--- src/rtl/button_debouncer.sv ---
// button_debouncer: synchronise and debounce a raw button, emitting a clean level plus press/release pulses.
// Optional auto-repeat of o_press while held is enabled by defining BUTTON_AUTOREPEAT_EN.
module button_debouncer #(
  parameter int SYNC_STAGES     = 2,
  parameter int DEBOUNCE_CYCLES = 1000000,
  parameter int REPEAT_DELAY    = 50000000,
  parameter int REPEAT_PERIOD   = 10000000
) (
  input  logic i_clk,
  input  logic i_reset,
  input  logic i_button_raw,
  output logic o_button,
  output logic o_press,
  output logic o_release
);
  localparam int MAX_DR = DEBOUNCE_CYCLES > REPEAT_DELAY ? DEBOUNCE_CYCLES : REPEAT_DELAY;
  localparam int MAX_C  = MAX_DR > REPEAT_PERIOD ? MAX_DR : REPEAT_PERIOD;
  localparam int CW     = $clog2(MAX_C + 1);
  localparam logic [CW-1:0] DEB_LAST = CW'(DEBOUNCE_CYCLES - 1);
  typedef enum logic [1:0] {IDLE, PRESS_WAIT, PRESSED, RELEASE_WAIT} state_t;
  state_t state;
  logic [SYNC_STAGES-1:0] sync_q;
  logic [CW-1:0] cnt;
  logic sync;
  assign sync = sync_q[SYNC_STAGES-1];
  always_ff @(posedge i_clk)
    if (i_reset) sync_q <= '0;
    else sync_q <= {sync_q[SYNC_STAGES-2:0], i_button_raw};
`ifdef BUTTON_AUTOREPEAT_EN
  localparam logic [CW-1:0] RD_LAST = CW'(REPEAT_DELAY - 1);
  localparam logic [CW-1:0] RP_LAST = CW'(REPEAT_PERIOD - 1);
  logic [CW-1:0] rcnt;
  logic rfirst;
`endif
  always_ff @(posedge i_clk) begin
    if (i_reset) begin
      state     <= IDLE;
      cnt       <= '0;
      o_button  <= 1'b0;
      o_press   <= 1'b0;
      o_release <= 1'b0;
`ifdef BUTTON_AUTOREPEAT_EN
      rcnt      <= '0;
      rfirst    <= 1'b1;
`endif
    end else begin
      o_press   <= 1'b0;
      o_release <= 1'b0;
      case (state)
        IDLE:
          if (sync) begin
            if (DEBOUNCE_CYCLES == 1) begin
              state    <= PRESSED;
              o_button <= 1'b1;
              o_press  <= 1'b1;
            end else begin
              state <= PRESS_WAIT;
              cnt   <= CW'(1);
            end
          end
        PRESS_WAIT:
          if (!sync) begin
            state <= IDLE;
            cnt   <= '0;
          end else if (cnt == DEB_LAST) begin
            state    <= PRESSED;
            cnt      <= '0;
            o_button <= 1'b1;
            o_press  <= 1'b1;
          end else cnt <= cnt + CW'(1);
        PRESSED:
          if (!sync) begin
            if (DEBOUNCE_CYCLES == 1) begin
              state     <= IDLE;
              o_button  <= 1'b0;
              o_release <= 1'b1;
`ifdef BUTTON_AUTOREPEAT_EN
              rcnt      <= '0;
              rfirst    <= 1'b1;
`endif
            end else begin
              state <= RELEASE_WAIT;
              cnt   <= CW'(1);
            end
          end else begin
`ifdef BUTTON_AUTOREPEAT_EN
            // repeat count only advances while the level is stably held
            if (rcnt == (rfirst ? RD_LAST : RP_LAST)) begin
              o_press <= 1'b1;
              rcnt    <= '0;
              rfirst  <= 1'b0;
            end else rcnt <= rcnt + CW'(1);
`endif
          end
        RELEASE_WAIT:
          if (sync) begin
            state <= PRESSED;
            cnt   <= '0;
          end else if (cnt == DEB_LAST) begin
            state     <= IDLE;
            cnt       <= '0;
            o_button  <= 1'b0;
            o_release <= 1'b1;
`ifdef BUTTON_AUTOREPEAT_EN
            rcnt      <= '0;
            rfirst    <= 1'b1;
`endif
          end else cnt <= cnt + CW'(1);
        default: state <= IDLE;
      endcase
    end
  end
endmodule
--- config.mk ---
export PLATFORM = asap7
export DESIGN_NAME = button_debouncer
export DESIGN_NICKNAME = d
export VERILOG_FILES = /design/src/rtl/button_debouncer.sv
export SDC_FILE = /design/constraint.sdc
export NUM_CORES = 1
export LEC_CHECK = 0
export BUFFER_PORTS_ARGS = -buffer_cell BUFx2_ASAP7_75t_R
export CORE_ASPECT_RATIO = 0.9
export CORE_MARGIN = 0.5
export CORE_UTILIZATION = 55
export CORNER = TC
export CTS_BUF_LIST = BUFx2_ASAP7_75t_R
export CTS_CLUSTER_DIAMETER = 30
export DETAILED_ROUTE_END_ITERATION = 10
export GPL_TIMING_DRIVEN = 0
export PLACE_DENSITY = 0.82
export SLEW_MARGIN = 10
export SYNTH_ARGS = -nofsm -noshare
export SYNTH_HDL_FRONTEND = slang
export SYNTH_SLANG_ARGS = --single-unit
--- constraint.sdc ---
# times in ps, capacitances in fF
create_clock -name i_clk -period 320 [get_ports i_clk]
set_clock_uncertainty 20 [all_clocks]
set_input_delay 32 -clock i_clk [delete_from_list [all_inputs] [get_ports i_clk]]
set_output_delay 32 -clock i_clk [all_outputs]
set_load 1 [all_outputs]
==> flow_summary.json, run 1 <==
{
  "status": "complete, but fails checks",
  "violations": "negative setup slack",
  "grt_max_degree": 11,
  "p_clk_share_pct": 29.7,
  "critPathArrivalTime_ps": 364,
  "fin_tns_setup_ps": -247,
  "tightest_slew_ps": 104,
  "cts_root_buffer": "BUFx2",
  "vias_per_cell": 7.07,
  "cts_tree": "done",
  "area_growth_pct": 19.9,
  "crit_start": "cnt[9]",
  "yosysSeqAreaShare_pct": 36.1,
  "drv_cap": 0,
  "finalPower_mw": 0.207,
  "wirelength_um": 544,
  "top_usage_layer": "M2",
  "switching_share_pct": 26.9,
  "track_usage_pct": 11.6,
  "syn_area_sq_um": 26.6,
  "synth_warnings": 1,
  "synth.ff_latch_count": 33,
  "place_congestion": 0.513,
  "worstSetupEndpointType": "flop",
  "power_switching_mw": 0.0557,
  "hold_viol_final": 0,
  "clk_pin_slew_ps": 33,
  "dp_hpwl_um": 362,
  "crit_required_ps": 339,
  "final_cell_mix": "DFFHQNx1 (33), INVx1 (25), OR3x1 (22), BUFx2 (18), BUFx3 (17)",
  "report.final.slew_viol_count": 0,
  "hold-path-cell-count": 4,
  "grt_use_m3_pct": 22.8,
  "ant_nets": 0,
  "layout_commonest_cell": "DFFHQNx1",
  "cts.path.max_buffers": 2,
  "hold_class": "in -> reg",
  "synthDistinctLibCells": 25,
  "ios": 6,
  "relSlewSlack_pct": 67.4,
  "worst_r2r_endpoint": "cnt[23]",
  "cts_sinks": 33,
  "seq_power_share_pct": 60.8,
  "p_comb_share_pct": 9.5,
  "via_count": 2143,
  "cts_buffers": 5,
  "grt_use_m2_pct": 27.4,
  "synth_fp_nets": 221,
  "setup_viol": 20,
  "drc": 0,
  "rsz0062_at_grt": "yes",
  "fin_crit_sh_pct": 108,
  "p_per_area_mw_per_mm2": 6480,
  "die_x_um": 8.34,
  "cp-start-kind": "flop",
  "drt_iter0_drc": 37,
  "routedWlPerCell_um": 1.80,
  "syn_area_per_cell_sq_um": 0.122,
  "holdPathEnd": "sync_q[0]",
  "row_count": 24,
  "fin_nets": 257,
  "crit_fanout": 6,
  "grt_pass1_wl_um": 898,
  "n_antenna_cell": 0,
  "critPathKind": "reg -> reg",
  "cts.htree.levels": 2,
  "min-delay-start": "i_button_raw",
  "ff2ff_path_depth": 7,
  "start_util_pct": 56.4,
  "port_buffers": 5,
  "fp.dieArea_sq_um": 63.4,
  "grt.m4_usage_pct": 2.41,
  "r2r_slack_ps": -25,
  "first_pass_iters": 3,
  "fp.dieH_um": 7.60,
  "p_int_mw": 0.151,
  "p_leak_nw": 32.8,
  "fin_crit_ps": 345,
  "worstSkewPairLatency_ps": 53,
  "r2r_start": "cnt[9]",
  "grt_remaining_overflow": 0,
  "timing.final.ws_setup_ps": -25.3,
  "vdd_drop_max_v": 0.00143,
  "max_freq_ghz": 2.90,
  "netlist_instances": 218,
  "core_area_sq_um": 47.2,
  "drive_gt1_share_pct": 31.4,
  "grt_pass1_vias": 1929
}
final cells by class:
cell class / count / area, sq um
Sequential cell: 33 / 9.62
Fill cell: 244 / 15.3
Clock buffer: 5 / 0.365
Multi-Input combinational cell: 147 / 15.2
Timing Repair Buffer: 30 / 2.92
Tap cell: 48 / 1.40
Buffer: 11 / 1.12
Inverter: 26 / 1.15
Clock inverter: 3 / 0.175
flip-flops by register name, summed over array words and instances, names as in the netlist:
name / flops
cnt: 26
o_button: 1
o_press: 1
o_release: 1
state: 2
sync_q: 2
power by group through the flow:
| stage | Sequential [mW] | Clock (mW) | Combinational, mW |
|---|---|---|---|
| global route | 0.126 | 0.0648 | 0.0204 |
| finish | 0.126 | 0.0614 | 0.0196 |
| detailed placement | 0.132 | 0 | 0.0161 |
| floorplan | 0.132 | 0 | 0.0138 |
| CTS | 0.126 | 0.0615 | 0.0185 |
| global placement | 0.132 | 0 | 0.0159 |
how the worst max path moves through the flow:
stage | slack [ps] | depth (start not counted) | endpoint
floorplan | -38 | 7 | cnt[25]
global placement | -59 | 7 | cnt[25]
CTS | -26 | 7 | cnt[25]
global route | -33 | 7 | cnt[25]
finish | -25 | 7 | cnt[23]
detailed placement | -57 | 7 | cnt[25]
stage by stage:
step                      cell area (sq um)  utilization (%)  std cells  worst slack (ps)  hold WS, ps
after global routing                   31.9             67.6        303             -33.3         3.84
final                                  31.9             67.6        303             -25.3         6.19
after global placement                 28.5             60.3        271             -58.8         29.1
after detailed placement               28.5             60.3        271             -57.2         29.6
after floorplan                        26.7                -        218             -37.5         18.0
after CTS                              31.5             66.6        298             -25.8         5.30
synth_stat cells:
cell type / count / area share, %
AND2x2: 3 / 0.99
AND3x1: 5 / 1.6
AND4x1: 7 / 2.7
AND5x1: 7 / 3.1
AO21x1: 8 / 2.6
AO221x1: 2 / 1.1
AO32x1: 1 / 0.44
AOI21x1: 11 / 4.8
AOI221x1: 1 / 0.77
BUFx2: 9 / 2.5
BUFx3: 3 / 0.99
DFFHQNx1: 33 / 36
INVx1: 26 / 4.3
NAND2x1: 7 / 2.3
NOR2x1: 17 / 5.6
OA211x2: 2 / 0.88
OA21x2: 15 / 5.7
OAI21x1: 15 / 6.6
OAI22x1: 1 / 0.55
OR2x2: 6 / 2.0
OR3x1: 23 / 7.6
OR4x1: 9 / 3.4
OR5x1: 5 / 2.2
XNOR2x1: 1 / 0.66
XNOR2x2: 1 / 0.60
critical path: stages (launching register included):
cell      delay (ps)
DFFHQNx1          79
OR4x1             55
OR4x1             47
OR3x1             35
BUFx3             22
OR3x1             30
OR3x1             31
AOI21x1           12
routing by layer:
layer  wire length, um  part of all wire, %
M4                  47                  8.6
M2                 210                   39
M5                  12                  2.2
M3                 273                   50
M6                   0                    0
M7                   0                    0
repair_timing:
action | in CTS | in global routing
pin swaps | 19 | 7
hold endpoints to repair | 2 | 0
hold buffers | 3 | 0
setup buffers | 15 | 5
setup endpoints to repair | 23 | 22
gates resized for setup | 19 | 1
cloned | 2 | 0
cells by family after synthesis:
group	Yosys count	synth area share [%]
DFF	33	36.1
xor gates and xnor gates	2	1.26
buffers and inverters	38	7.72
and+or+nand+nor	89	31.4
AOI/OAI and AO/OA	56	23.5
(Power assumes the default switching activity.)
==> run 2, diff against run 1 <==
--- a/config.mk
+++ b/config.mk
@@ -8,13 +8,13 @@
 export BUFFER_PORTS_ARGS = -buffer_cell BUFx2_ASAP7_75t_R
 export CORE_ASPECT_RATIO = 0.9
 export CORE_MARGIN = 0.5
-export CORE_UTILIZATION = 55
+export CORE_UTILIZATION = 40
 export CORNER = TC
 export CTS_BUF_LIST = BUFx2_ASAP7_75t_R
 export CTS_CLUSTER_DIAMETER = 30
 export DETAILED_ROUTE_END_ITERATION = 10
 export GPL_TIMING_DRIVEN = 0
-export PLACE_DENSITY = 0.82
+export PLACE_DENSITY = 0.65
 export SLEW_MARGIN = 10
 export SYNTH_ARGS = -nofsm -noshare
 export SYNTH_HDL_FRONTEND = slang
==> run 2 against run 1 <==
Against the previous run:
- non-clock buffer count rose by 6
- worst setup slack improved by 14 ps
- largest cell class unchanged
- sequential power about the same
- first-iteration DRC count fell by 38%
- critical path depth stayed put
- critical endpoint unchanged
- the run still ends with negative setup slack unresolved
==> flow_summary.json, run 2 (synthesis results as in run 1) <==
{
  "status": "complete, but fails checks",
  "violations": "negative setup slack",
  "n_antenna_cell": 0,
  "cts_root_buffer": "BUFx2",
  "fillerInstances": 322,
  "ios": 6,
  "fin_nets": 263,
  "via_count": 2210,
  "routed-wl-m3_um": 267,
  "critPathKind": "reg -> reg",
  "track_usage_pct": 8.81,
  "timing.final.ws_setup_ps": -11.5,
  "cp-start-kind": "flop",
  "setup_viol": 4,
  "rsz0062_at_grt": "yes",
  "relSlewSlack_pct": 67.6,
  "routedWlPerCell_um": 1.77,
  "fin_util_pct": 50.0,
  "cts.htree.levels": 2,
  "row_count": 28,
  "clk_pin_slew_ps": 31,
  "dp_hpwl_um": 368,
  "area_growth_pct": 21.1,
  "drt_iter0_drc": 23,
  "cts.path.max_buffers": 2,
  "r2r_slack_ps": -12,
  "cts_tree": "done",
  "grt_max_degree": 11,
  "top_usage_layer": "M2",
  "die_x_um": 9.60,
  "grt_use_m2_pct": 22.5,
  "top_regs": "cnt x26, state x2, sync_q x2",
  "fin_crit_ps": 332,
  "hold_class": "in -> reg",
  "start_util_pct": 41.3,
  "wl_m2_um": 243,
  "core_area_sq_um": 64.5,
  "worstSetupEndpointType": "flop",
  "port_buffers": 5,
  "tightest_slew_ps": 104,
  "drv_cap": 0,
  "hold_viol_final": 0,
  "finalPower_mw": 0.206,
  "seqCellArea_sq_um": 9.64,
  "fin_crit_sh_pct": 104,
  "fp.dieH_um": 8.74,
  "drive_gt1_share_pct": 32.7,
  "top_register": "cnt",
  "place_congestion": 0.538,
  "max_freq_ghz": 3.02,
  "grt_remaining_overflow": 0,
  "crit_required_ps": 338,
  "largest_reg_flops": 26,
  "fp.dieArea_sq_um": 83.9,
  "final_cell_mix": "BUFx3 (32), DFFHQNx1 (32), INVx1 (26), OR3x1 (22), BUFx2 (16)",
  "dr_wl_m4_um": 41,
  "vdd_drop_max_v": 0.00152,
  "first_pass_iters": 3,
  "crit_fanout": 4,
  "vias_per_cell": 6.99,
  "drc": 0,
  "p_per_area_mw_per_mm2": 6370,
  "grt.m4_usage_pct": 2.26,
  "grt_pass1_vias": 1985,
  "report.final.slew_viol_count": 0,
  "wirelength_um": 559,
  "cts_sinks": 33,
  "critPathArrivalTime_ps": 350,
  "cts_buffers": 5,
  "grt_pass1_wl_um": 927,
  "p_leak_nw": 32.7,
  "grt_use_m3_pct": 16.4,
  "worstSkewPairLatency_ps": 51,
  "multi_input_area_sq_um": 15.1,
  "ant_nets": 0
}
run 2: cell count changes in the layout (fill, tap and decap cells not counted):
cell      before  now
BUFx2         18   16
BUFx3         17   32
BUFx6f        11    5
DFFHQNx1      33   32
DFFHQNx2       0    1
INVx1         25   26
INVx2          4    1
OR2x2          5    6
OR2x6          1    0
run 2: final cells by class:
class                   count  share of cell area [%]
clock buffers               6                    1.36
clock inverters             1                   0.181
plain buffers               8                    2.62
multi-input cells         147                    46.8
well taps                  56                    5.06
flip-flops and latches     33                    29.9
inverters                  26                    3.53
repair buffers             39                    10.6
run 2: report_power, final:
part           switching, mW  total, mW  internal, mW  leakage [nW]
clock network         0.0402     0.0600        0.0198         0.460
registers            0.00174      0.126         0.124          7.30
logic                 0.0108     0.0197       0.00883          25.0
run 2: path summary, 6_finish.rpt:
path,from,end,depth (start not counted)
max,cnt[0],cnt[23],7
min,i_reset,cnt[22],4
max reg2reg,cnt[0],cnt[23],7
min reg2reg,sync_q[0],sync_q[1],1
run 2: metal layers:
layer / up-vias / part of all wire, %
M7: - / 0
M6: 0 / 0
M5: 0 / 1.1
M4: 11 / 7.3
M3: 124 / 48
M2: 1216 / 43
M1: 859 / -
run 2: timing repair:
action	in CTS	in global routing
setup buffers	24	5
endpoints found under the setup margin	21	19
resized for setup	13	2
pin swaps	14	14
hold buffers	3	0
endpoints found under the hold margin	2	0
gates cloned	2	0
run 2: per-stage QoR:
step	instance area (sq um)	setup TNS (ps)	std cells	hold WS (ps)	setup slack, ps
6_report	32.3	-22.1	316	8.70	-11.5
5_1_grt	32.3	-55.8	316	6.63	-18.6
4_1_cts	32.0	-51.5	313	7.24	-14.8
3_5_place_dp	28.7	-513	279	31.4	-57.6
3_3_place_gp	28.7	-544	279	28.9	-60.8
2_1_floorplan	26.7	-192	218	18.0	-37.5
run 2: critical path: stages (launching register included):
cell,delay (ps)
DFFHQNx1,59
OR5x1,63
OR4x1,48
OR3x1,35
BUFx3,21
OR3x1,29
OR3x1,30
AOI21x1,13
==> run 3, diff against run 2 <==
--- a/config.mk
+++ b/config.mk
@@ -7,7 +7,7 @@
 export LEC_CHECK = 0
 export BUFFER_PORTS_ARGS = -buffer_cell BUFx2_ASAP7_75t_R
 export CORE_ASPECT_RATIO = 0.9
-export CORE_MARGIN = 0.5
+export CORE_MARGIN = 2.5
 export CORE_UTILIZATION = 40
 export CORNER = TC
 export CTS_BUF_LIST = BUFx2_ASAP7_75t_R
==> run 3 against run 2 <==
Against the previous run:
- the run still ends with negative setup slack unresolved
- via count fell by 1.9%
- highest routed layer unchanged
- largest power group unchanged
- count of clock-buffer cells in the layout unchanged
- worst hold slack barely moved
- die area rose by 110%
- sequential cell count stayed put
- fmax down 1.4%
- largest cell class unchanged
- combinational power hardly changed
- core utilization grew 2.6 points
- clock power increased by 5.3%
- power rose by 1.6%
- register-to-register slack got worse by 5 ps
- cell area is 1.4% higher
==> flow_summary.json, run 3 (synthesis results as in run 1) <==
{
  "grt_pass1_wl_um": 915,
  "ios": 6,
  "fp.dieArea_sq_um": 173,
  "grt_remaining_overflow": 0,
  "first_pass_iters": 3,
  "rsz0062_at_grt": "yes",
  "drc": 0,
  "crit_required_ps": 339,
  "cts_root_buffer": "BUFx2",
  "final_cells": 313,
  "top_register": "cnt",
  "status": "complete, but fails checks",
  "track_usage_pct": 3.96,
  "fin_crit_ps": 336,
  "post-place-ws_ps": -58.1,
  "final_cell_mix": "DFFHQNx1 (32), INVx1 (26), BUFx3 (22), OR3x1 (22), BUFx2 (19)",
  "relSlewSlack_pct": 68.0,
  "wirelength_um": 573,
  "grt_max_degree": 11,
  "finalPower_mw": 0.209,
  "tightest_slew_ps": 103,
  "place_congestion": 0.547,
  "port_buffers": 5,
  "die_x_um": 13.6,
  "vdd_drop_max_v": 0.00147,
  "cts.htree.levels": 2,
  "finalInstanceArea_sq_um": 32.7,
  "critPathArrivalTime_ps": 355,
  "ant_nets": 0,
  "placed_area_sq_um": 28.7,
  "p_leak_nw": 33.6,
  "max_freq_ghz": 2.97,
  "row_count": 27,
  "cts_sinks": 33,
  "drive_gt1_share_pct": 33.2,
  "cts_buffers": 5,
  "vias_per_cell": 6.93,
  "drt_iter0_drc": 43,
  "report.final.slew_viol_count": 0,
  "crit_fanout": 4,
  "layout_commonest_cell": "DFFHQNx1",
  "cts_tree": "done",
  "dp_hpwl_um": 377,
  "fp.dieH_um": 12.7,
  "clk_pin_slew_ps": 31,
  "via_count": 2169,
  "fin_util_pct": 52.6,
  "violations": "negative setup slack",
  "hold_class": "in -> reg",
  "cts.path.max_buffers": 2,
  "fin_nets": 261,
  "n_antenna_cell": 0,
  "cp-start-kind": "flop",
  "largest_reg_flops": 26,
  "hold_viol_final": 0,
  "p_per_area_mw_per_mm2": 6390,
  "top_regs": "cnt x26, state x2, sync_q x2",
  "worstSkewPairLatency_ps": 53,
  "area_growth_pct": 22.8,
  "core_area_sq_um": 62.2,
  "drv_cap": 0,
  "start_util_pct": 42.8,
  "setup_viol": 20,
  "worstSetupEndpointType": "flop",
  "critPathKind": "reg -> reg",
  "grt_pass1_vias": 1930,
  "timing.final.ws_setup_ps": -16.4,
  "numPlacedInstances": 277,
  "fin_crit_sh_pct": 105,
  "routedWlPerCell_um": 1.83
}
[run 3: repair_timing]
item,CTS,global route
pin swaps,22,25
hold buffers,3,0
setup buffers,21,5
endpoints found under the hold margin,2,0
endpoints found under the setup margin,21,27
gates resized for setup,16,4
cloned,2,0
[run 3: per-stage QoR]
step	setup TNS [ps]	hold slack, ps
4_1_cts	-287	7.27
3_5_place_dp	-514	29.7
3_3_place_gp	-555	29.1
2_1_floorplan	-192	18.0
6_report	-162	8.68
5_1_grt	-368	6.80
[run 3: worst paths after layout]
check,start,end,slack [ps],cells after the start
max,cnt[3],cnt[23],-16,7
max reg2reg,cnt[3],cnt[23],-16,7
min,i_button_raw,sync_q[0],9,4
min reg2reg,sync_q[0],sync_q[1],29,1
[run 3: where the power goes]
part	switching, mW	internal, mW	total (mW)
clock network	0.0427	0.0206	0.0632
registers	0.00198	0.124	0.126
logic	0.0108	0.00879	0.0196
total	0.0555	0.153	0.209
[run 3: area by class of cell]
| type | instances | area, sq um |
|---|---|---|
| Clock inverter | 2 | 0.117 |
| Timing Repair Buffer | 36 | 3.41 |
| Tap cell | 54 | 1.57 |
| Inverter | 26 | 1.14 |
| Sequential cell | 33 | 9.64 |
| Clock buffer | 6 | 0.437 |
| Buffer | 9 | 0.889 |
| Multi-Input combinational cell | 147 | 15.5 |
| Fill cell | 334 | 29.5 |
[run 3: metal layers]
layer | vias up | track usage (%) | wire (um)
M7 | - | 0 | 0
M6 | 0 | 0 | 0
M5 | 0 | 0.696 | 6
M4 | 10 | 1.23 | 44
M3 | 111 | 7.60 | 278
M2 | 1191 | 9.56 | 244
M1 | 857 | - | -
[run 3: worst max-delay path, cell delays in order, from the launching register on]
cell and delay [ps]:
DFFHQNx1 66, OR5x1 61, OR4x1 47, OR3x1 35
BUFx3 22, OR3x1 29, OR3x1 31, AOI21x1 12
